## src/rtl/fetch_unit_pkg.sv

```systemverilog
// fetch_unit_pkg: shared state encoding and constants for the fetch stage.
package fetch_unit_pkg;
    typedef enum logic [1:0] {
        REQ  = 2'd0,
        WAIT = 2'd1,
        HOLD = 2'd2,
        HALT = 2'd3
    } fetch_state_t;
    localparam logic [31:0] NOP_INSTR        = 32'h0000_0013;
    localparam logic [31:0] DEFAULT_RESET_PC = 32'h0000_0000;
endpackage

```

## src/rtl/fetch_timeout_ctr.sv

```systemverilog
// fetch_timeout_ctr: 16-bit saturating wait counter; o_expired flags that this enabled cycle reaches LIMIT.
module fetch_timeout_ctr #(
    parameter int unsigned LIMIT = 255
) (
    input  logic clk,
    input  logic rst,
    input  logic i_clr,
    input  logic i_en,
    output logic o_expired
);
    logic [15:0] r_count;
    logic [16:0] w_next;
    assign w_next    = {1'b0, r_count} + 17'd1;
    assign o_expired = w_next >= 17'(LIMIT);
    always_ff @(posedge clk) begin
        if (rst || i_clr)
            r_count <= '0;
        else if (i_en && !w_next[16])
            r_count <= w_next[15:0];
    end
endmodule

```

## src/rtl/fetch_unit.sv

```systemverilog
// fetch_unit: PC register and single-outstanding instruction fetch with misalignment and timeout trapping.
module fetch_unit
    import fetch_unit_pkg::*;
#(
    parameter logic [31:0] RESET_PC       = DEFAULT_RESET_PC,
    parameter int unsigned TIMEOUT_CYCLES = 255
) (
    input  logic        clk,
    input  logic        rst,
    input  logic [31:0] next_pc,
    input  logic        retire,
    output logic        imem_req_valid,
    input  logic        imem_req_ready,
    output logic [31:0] imem_req_addr,
    input  logic        imem_resp_valid,
    input  logic [31:0] imem_resp_data,
    output logic        instr_valid,
    output logic [31:0] instr,
    output logic [31:0] pc_address,
    output logic        fetch_err,
    output logic [31:0] instret
);
    fetch_state_t r_state, w_state_nxt;
    logic [31:0]  r_pc, w_pc_nxt;
    logic [31:0]  r_instr, w_instr_nxt;
    logic         r_instr_valid, w_instr_valid_nxt;
    logic         r_err, w_err_nxt;
    logic [31:0]  r_instret, w_instret_nxt;
    logic         w_clr, w_en, w_expired;

    fetch_timeout_ctr #(.LIMIT(TIMEOUT_CYCLES)) u_timeout (
        .clk       (clk),
        .rst       (rst),
        .i_clr     (w_clr),
        .i_en      (w_en),
        .o_expired (w_expired)
    );

    always_ff @(posedge clk) begin
        if (rst) begin
            r_state       <= REQ;
            r_pc          <= RESET_PC;
            r_instr       <= NOP_INSTR;
            r_instr_valid <= 1'b0;
            r_err         <= 1'b0;
            r_instret     <= '0;
        end else begin
            r_state       <= w_state_nxt;
            r_pc          <= w_pc_nxt;
            r_instr       <= w_instr_nxt;
            r_instr_valid <= w_instr_valid_nxt;
            r_err         <= w_err_nxt;
            r_instret     <= w_instret_nxt;
        end
    end

    always_comb begin
        w_state_nxt       = r_state;
        w_pc_nxt          = r_pc;
        w_instr_nxt       = r_instr;
        w_instr_valid_nxt = r_instr_valid;
        w_err_nxt         = r_err;
        w_instret_nxt     = r_instret;
        w_clr             = 1'b0;
        w_en              = 1'b0;
        case (r_state)
            REQ: begin
                w_clr       = imem_req_ready;
                w_state_nxt = imem_req_ready ? WAIT : REQ;
            end
            WAIT: begin
                w_en = !imem_resp_valid;
                if (imem_resp_valid) begin
                    w_instr_nxt       = imem_resp_data;
                    w_instr_valid_nxt = 1'b1;
                    w_state_nxt       = HOLD;
                end else if (w_expired) begin
                    w_err_nxt   = 1'b1;
                    w_state_nxt = HALT;
                end
            end
            HOLD: begin
                if (retire) begin
                    w_instret_nxt     = r_instret + 32'd1;
                    w_instr_valid_nxt = 1'b0;
                    // A misaligned target still retires the current instruction but never loads.
                    if (next_pc[1:0] == 2'b00) begin
                        w_pc_nxt    = next_pc;
                        w_state_nxt = REQ;
                    end else begin
                        w_err_nxt   = 1'b1;
                        w_state_nxt = HALT;
                    end
                end
            end
            default: w_instr_valid_nxt = 1'b0;
        endcase
    end

    assign imem_req_valid = (r_state == REQ) && !rst;
    assign imem_req_addr  = r_pc;
    assign pc_address     = r_pc;
    assign instr          = r_instr;
    assign instr_valid    = r_instr_valid;
    assign fetch_err      = r_err;
    assign instret        = r_instret;
endmodule

```

## config.mk

```make
export PLATFORM = asap7
export DESIGN_NAME = fetch_unit
export DESIGN_NICKNAME = d
export VERILOG_FILES = /design/src/rtl/fetch_unit_pkg.sv /design/src/rtl/fetch_timeout_ctr.sv /design/src/rtl/fetch_unit.sv
export SDC_FILE = /design/constraint.sdc
export NUM_CORES = 1
export LEC_CHECK = 0
export BUFFER_PORTS_ARGS = -buffer_cell BUFx3_ASAP7_75t_R
export CORE_UTILIZATION = 50
export CORNER = TC
export CTS_CLUSTER_DIAMETER = 25
export CTS_CLUSTER_SIZE = 20
export DETAILED_ROUTE_END_ITERATION = 16
export PLACE_DENSITY = 0.86
export SYNTH_ARGS = -nofsm -noshare
export SYNTH_HDL_FRONTEND = slang
export SYNTH_SLANG_ARGS = --single-unit
```

## constraint.sdc

```tcl
# times in ps, capacitances in fF
create_clock -name clk -period 340 [get_ports clk]
set_input_delay 34 -clock clk [delete_from_list [all_inputs] [get_ports clk]]
set_output_delay 34 -clock clk [all_outputs]
set_load 1 [all_outputs]
```

After elaboration in Yosys (flattened, before gate mapping). Cells that the tools add are included.

Register bits after elaboration: 116. Latch bits: 0. RAM bits: 0. Bits in read-only memories: 0. Output and inout bits: 131. Word-level logic and storage cells: 51. Memories: 0.

Add/subtract/negate cells: 2. Multiply operators: 0. Divide/modulo/power cells: 0. Order comparisons: 1. Equality and inequality tests: 8. Shift operators: 0. Mux-type cells: 16. Bitwise operators: 1. Reductions and logical operators: 16.

Operators with widths (count): $add A32 B1 Y32 const B (1); $add A16 B1 Y17 const B (1); $ge A17 B8 Y1 const B (1); $mux W1 (9); $reduce_and A3 Y1 (3); $mux W2 (4); $ne A2 B2 Y1 const B (4); $pmux W2 S3 (1); $reduce_and A5 Y1 (1); $logic_not A2 Y1 (2); $reduce_and A2 Y1 (2); $logic_not A1 Y1 (3); $ne A3 B2 Y1 const B (1); $pmux W1 S3 (1); $reduce_bool A3 Y1 (1); $eq A2 B1 Y1 const B (1); $eq A2 B2 Y1 const B (1); $logic_and A1 B1 Y1 (2); $ne A2 B1 Y1 const B (1); $pmux W1 S2 (1); $reduce_bool A2 Y1 (1); $logic_or A1 B1 Y1 (1); $not A1 Y1 (1).

Logic depth before layout (Yosys ltp).
Depth in word-level cells: 5. Mapped depth: 7.

Hierarchy. From an unflattened synthesis, not the netlist that was laid out.

Cell total of the unflattened synthesis: 623. Area, all modules: 78.513 um^2.

Modules (own cells, without submodules): fetch_unit (instances 1, cells each 538, area an instance 66.529 um^2); fetch_timeout_ctr (instances 1, cells each 85, area an instance 11.985 um^2).

Worst setup path before layout. Ideal clock, no wire load.

Path type: register -> register. From: register r_instret[11], in the netlist instret[11]. To: register r_instret[21], in the netlist instret[21]. Data arrival time: 259.7 ps. Required time: 318.5 ps. Setup slack: 58.8 ps. Stages on the path, launching flop included: 7. Path buffers: 1. Path through: DFFHQNx1 -> OR4x1 -> OR3x2 -> OR4x1 -> BUFx6f -> OR3x1 -> AOI21x1.

Longest elaborated chain between the ends: 1.

Ends and longest elaborated chain: start: declaration (RTL line fetch_unit.sv:28) `logic [31:0] r_instret, w_instret_nxt;`; start signal: assignment (RTL line fetch_unit.sv:53) `r_instret <= w_instret_nxt;`; $add A32 B1 Y32 (RTL line fetch_unit.sv:84) `w_instret_nxt = r_instret + 32'd1;`.

No other way between the ends. A chain may end at the register's enable or synchronous reset.

Worst setup path after layout.
From: register r_state[0]. To: register r_instret[8], in the netlist instret[8].

Longest elaborated chain between the ends: 2.

Ends and longest elaborated chain: start: declaration (RTL line fetch_unit.sv:23) `fetch_state_t r_state, w_state_nxt;`; start signal: assignment (RTL line fetch_unit.sv:48) `r_state <= w_state_nxt;`; $eq A2 B2 Y1 (RTL line fetch_unit.sv:66) `case (r_state)`; $reduce_and A2 Y1 (no line).

No other way between the ends.

==> results.md <==
* Final #Nets at 976
* Inserted Diodes at 0
* Most frequent cell after synthesis: DFFHQNx1
* Core area at 150.2 um2
* Synth area leader: DFFHQNx1
* Worst path max stage delay at 75 ps
* Row cnt at 45
* Total gr overflow at 0
* Area Overhead vs Synth at 39.63%
* Critical setup path kind: flop to flop
* Ys async rst share at 0
* Synth unique cells at 30
* Antenna Nets Post-Route at 0
* Leak at 116.7 nW
* # IOs at 200
* Die height at 14.44 um
* CTS clock-pin slew for the worst setup and hold paths at 14 ps
* Fillers at 605
* F_max at 3217 MHz
* Area share of the largest cell type after synthesis at 0.4374
* Worst path depth at 6
* First-pass iteration count of the detailed router at 3
* #FFs+latches synth at 116
* R2R depth at 6
* Slowest CP cell: OR5x1
* Top FF cell, synth: DFFHQNx1
* GR Util All Layers at 0.1123
* Fin. Hold Viols at 0
* Setup violators final at 0
* Crit path time final at 310.8 ps
* Mapped Avg Cell Area at 0.1247 um2
* Crit. End Element: flop
* Max_slew headroom at 0.5849
* Final Total Pwr at 1.058 mW
* Leading cell types by count after synthesis: DFFHQNx1 (116), INVx1 (112), NAND2x1 (73)
* Worst-case clock buffer depth at 2
* Number of max-cap violations at 0
* Clock Sinks at 116
* Clk_skew at 5.234 ps
* Area contributors post-synth: DFFHQNx1 (44%), OA211x2 (9.2%), NAND2x1 (8.3%)
* CP Buf/Inv Count at 1
* Final setup margin at 29.15 ps
* CTS buffer count at 17
* Yosys Warn Count at 1
* Initial DRC Count at 234
* Worst-path fanout max at 12
* Design area at 108.0 um2
* DIE AREA at 208.4 um2
* Pwr/cell area at 9797 mW/mm2
* H-tree depth at 4
* Clock Latency Late Sink at 82 ps
* Worst path top cell family by delay: simple AND/OR/NAND/NOR gates
* TritonCTS clock tree: built
* Post-DP Area at 93.53 um2
* Placed insts at 853
* Post-Syn Area at 77.33 um2
* WL per Instance at 1.922 um
* Root Driver: BUFx4
* Setup crit start kind: flop
* Pre-CTS setup slack at 31.86 ps
* Sequential share of the synthesized area at 0.4374
* Slew @ Worst Pin at 132.8 ps
* Die width at 14.44 um
* Layout Cells excl Fill at 1010
* Synth Net Count at 689
* Routability congestion estimate at 0.5671
* Starting Density at 0.5147
* CP required at 407 ps
* RSZ-0062 raised after global routing: no
* Share of post-route cells with drive strength above 1 at 0.5283
* Cell count after synthesis at 620
* Total negative slack at 0 ps
* Residual DRC at 0
* Status: finished, final reports clean
* Via count at 6542
* Fin crit share at 0.9143
* Max-slew violation count at 0
* VDD IR max at 3127 uV
* First-pass GRT wire length at 3056 um
* CP Data Arrival Time at 378 ps
* Port Buf Inserts at 199
* HPWL after DPL at 1263 um
* Total routed wirelength at 1941 um
* Vias in the first global route at 6372
* WHS Path Cells at 4
* Largest net degree at the start of global routing at 66
* PostCTS Resize Cnt at 0
* Min-delay worst type: primary input to flop
* Vias per inst at 6.477
* CP cell instances: NAND2x1 -> OR5x1 -> BUFx3 -> OR3x1 -> OR4x1 -> OAI21x1
[area by class of cell]
type / instances / area [um2] / share of cell area
clock buffer: 27 / 4.972 / 0.04604
clock inverter: 5 / 0.3645 / 0.003376
inverter: 113 / 4.972 / 0.04604
multi-input combinational: 327 / 33.77 / 0.3127
sequential: 116 / 33.83 / 0.3133
tap: 90 / 2.624 / 0.02430
timing repair buffer: 332 / 27.45 / 0.2543
[cells by family after synthesis]
group | count (synthesis) | share of synthesized area
compound gates | 104 | 0.1554
xor+xnor | 18 | 0.03808
buf+inv | 177 | 0.1259
flops | 116 | 0.4374
simple gates | 205 | 0.2432
[metrics by stage]
step                      hold slack (ps)    util
after floorplan                     53.40       -
after global placement              62.97  0.6225
after detailed placement            63.51  0.6225
after CTS                         0.03147  0.7148
after global routing               0.2033  0.7187
final                               2.745  0.7187
[path summary, 6_finish.rpt]
check | endpoint | start | slack (ps)
worst max-delay path | instret[8] | r_state[0] | 29
worst min register to register | u_timeout.r_count[15] | u_timeout.r_count[15] | 64
worst min-delay path | r_state[0] | imem_req_ready | 3
worst max register to register | instret[8] | r_state[0] | 29
[worst min-delay path: cells and delay by family]
| family | cells | cell delay [ps] |
|---|---|---|
| AND/OR/NAND/NOR | 2 | 32 |
| AO/OA/AOI/OAI | 1 | 16 |
| buffers and inverters | 1 | 14 |
[placed cells by master, fill, tap and decap left out, drive strengths merged]
| cell | netlist | routed |
|---|---|---|
| AOI211 | 3 | 3 |
| INV | 113 | 118 |
| AO221 | 1 | 1 |
| BUF | 64 | 359 |
| AND4 | 3 | 3 |
| NOR2 | 10 | 10 |
| XOR2 | 3 | 3 |
| AOI21 | 5 | 5 |
| OA211 | 61 | 61 |
| AND3 | 25 | 25 |
| OA21 | 7 | 7 |
| NAND2 | 73 | 73 |
| OR3 | 28 | 28 |
| AO21 | 11 | 11 |
| DFFHQN | 116 | 116 |
| OR4 | 20 | 20 |
| OR2 | 15 | 15 |
| OR5 | 11 | 11 |
| XNOR2 | 15 | 15 |
| AOI221 | 1 | 1 |
| NOR3 | 2 | 2 |
| AO22 | 1 | 1 |
| OAI21 | 14 | 14 |
| AND2 | 18 | 18 |
[report_power, final]
part	switching (mW)	internal [mW]	total, mW	leakage (nW)
logic	0.0615	0.0848	0.146	83.5
registers	0.0121	0.433	0.445	25.5
clock network	0.166	0.300	0.466	7.67
total	0.240	0.818	1.06	117
[flip-flops by register name, summed over array words and instances (netlist names)]
register           count
instret               32
r_state                2
fetch_err              1
instr                 32
imem_req_addr         32
u_timeout.r_count     16
instr_valid            1
[per-layer routing]
layer	vias to the layer above	wire length, um	GRT usage
M7	-	0	0
M5	0	90	0.03949
M6	0	0	0
M3	491	939	0.2248
M2	3372	686	0.2453
M1	2567	-	-
M4	112	224	0.03980
[repair_timing]
item / in CTS / in global routing
setup buffers: 0 / 0
hold endpoints to repair: 70 / 8
setup endpoints to repair: 0 / 0
hold buffers: 117 / 8
Power figures use the tool's default switching activity.
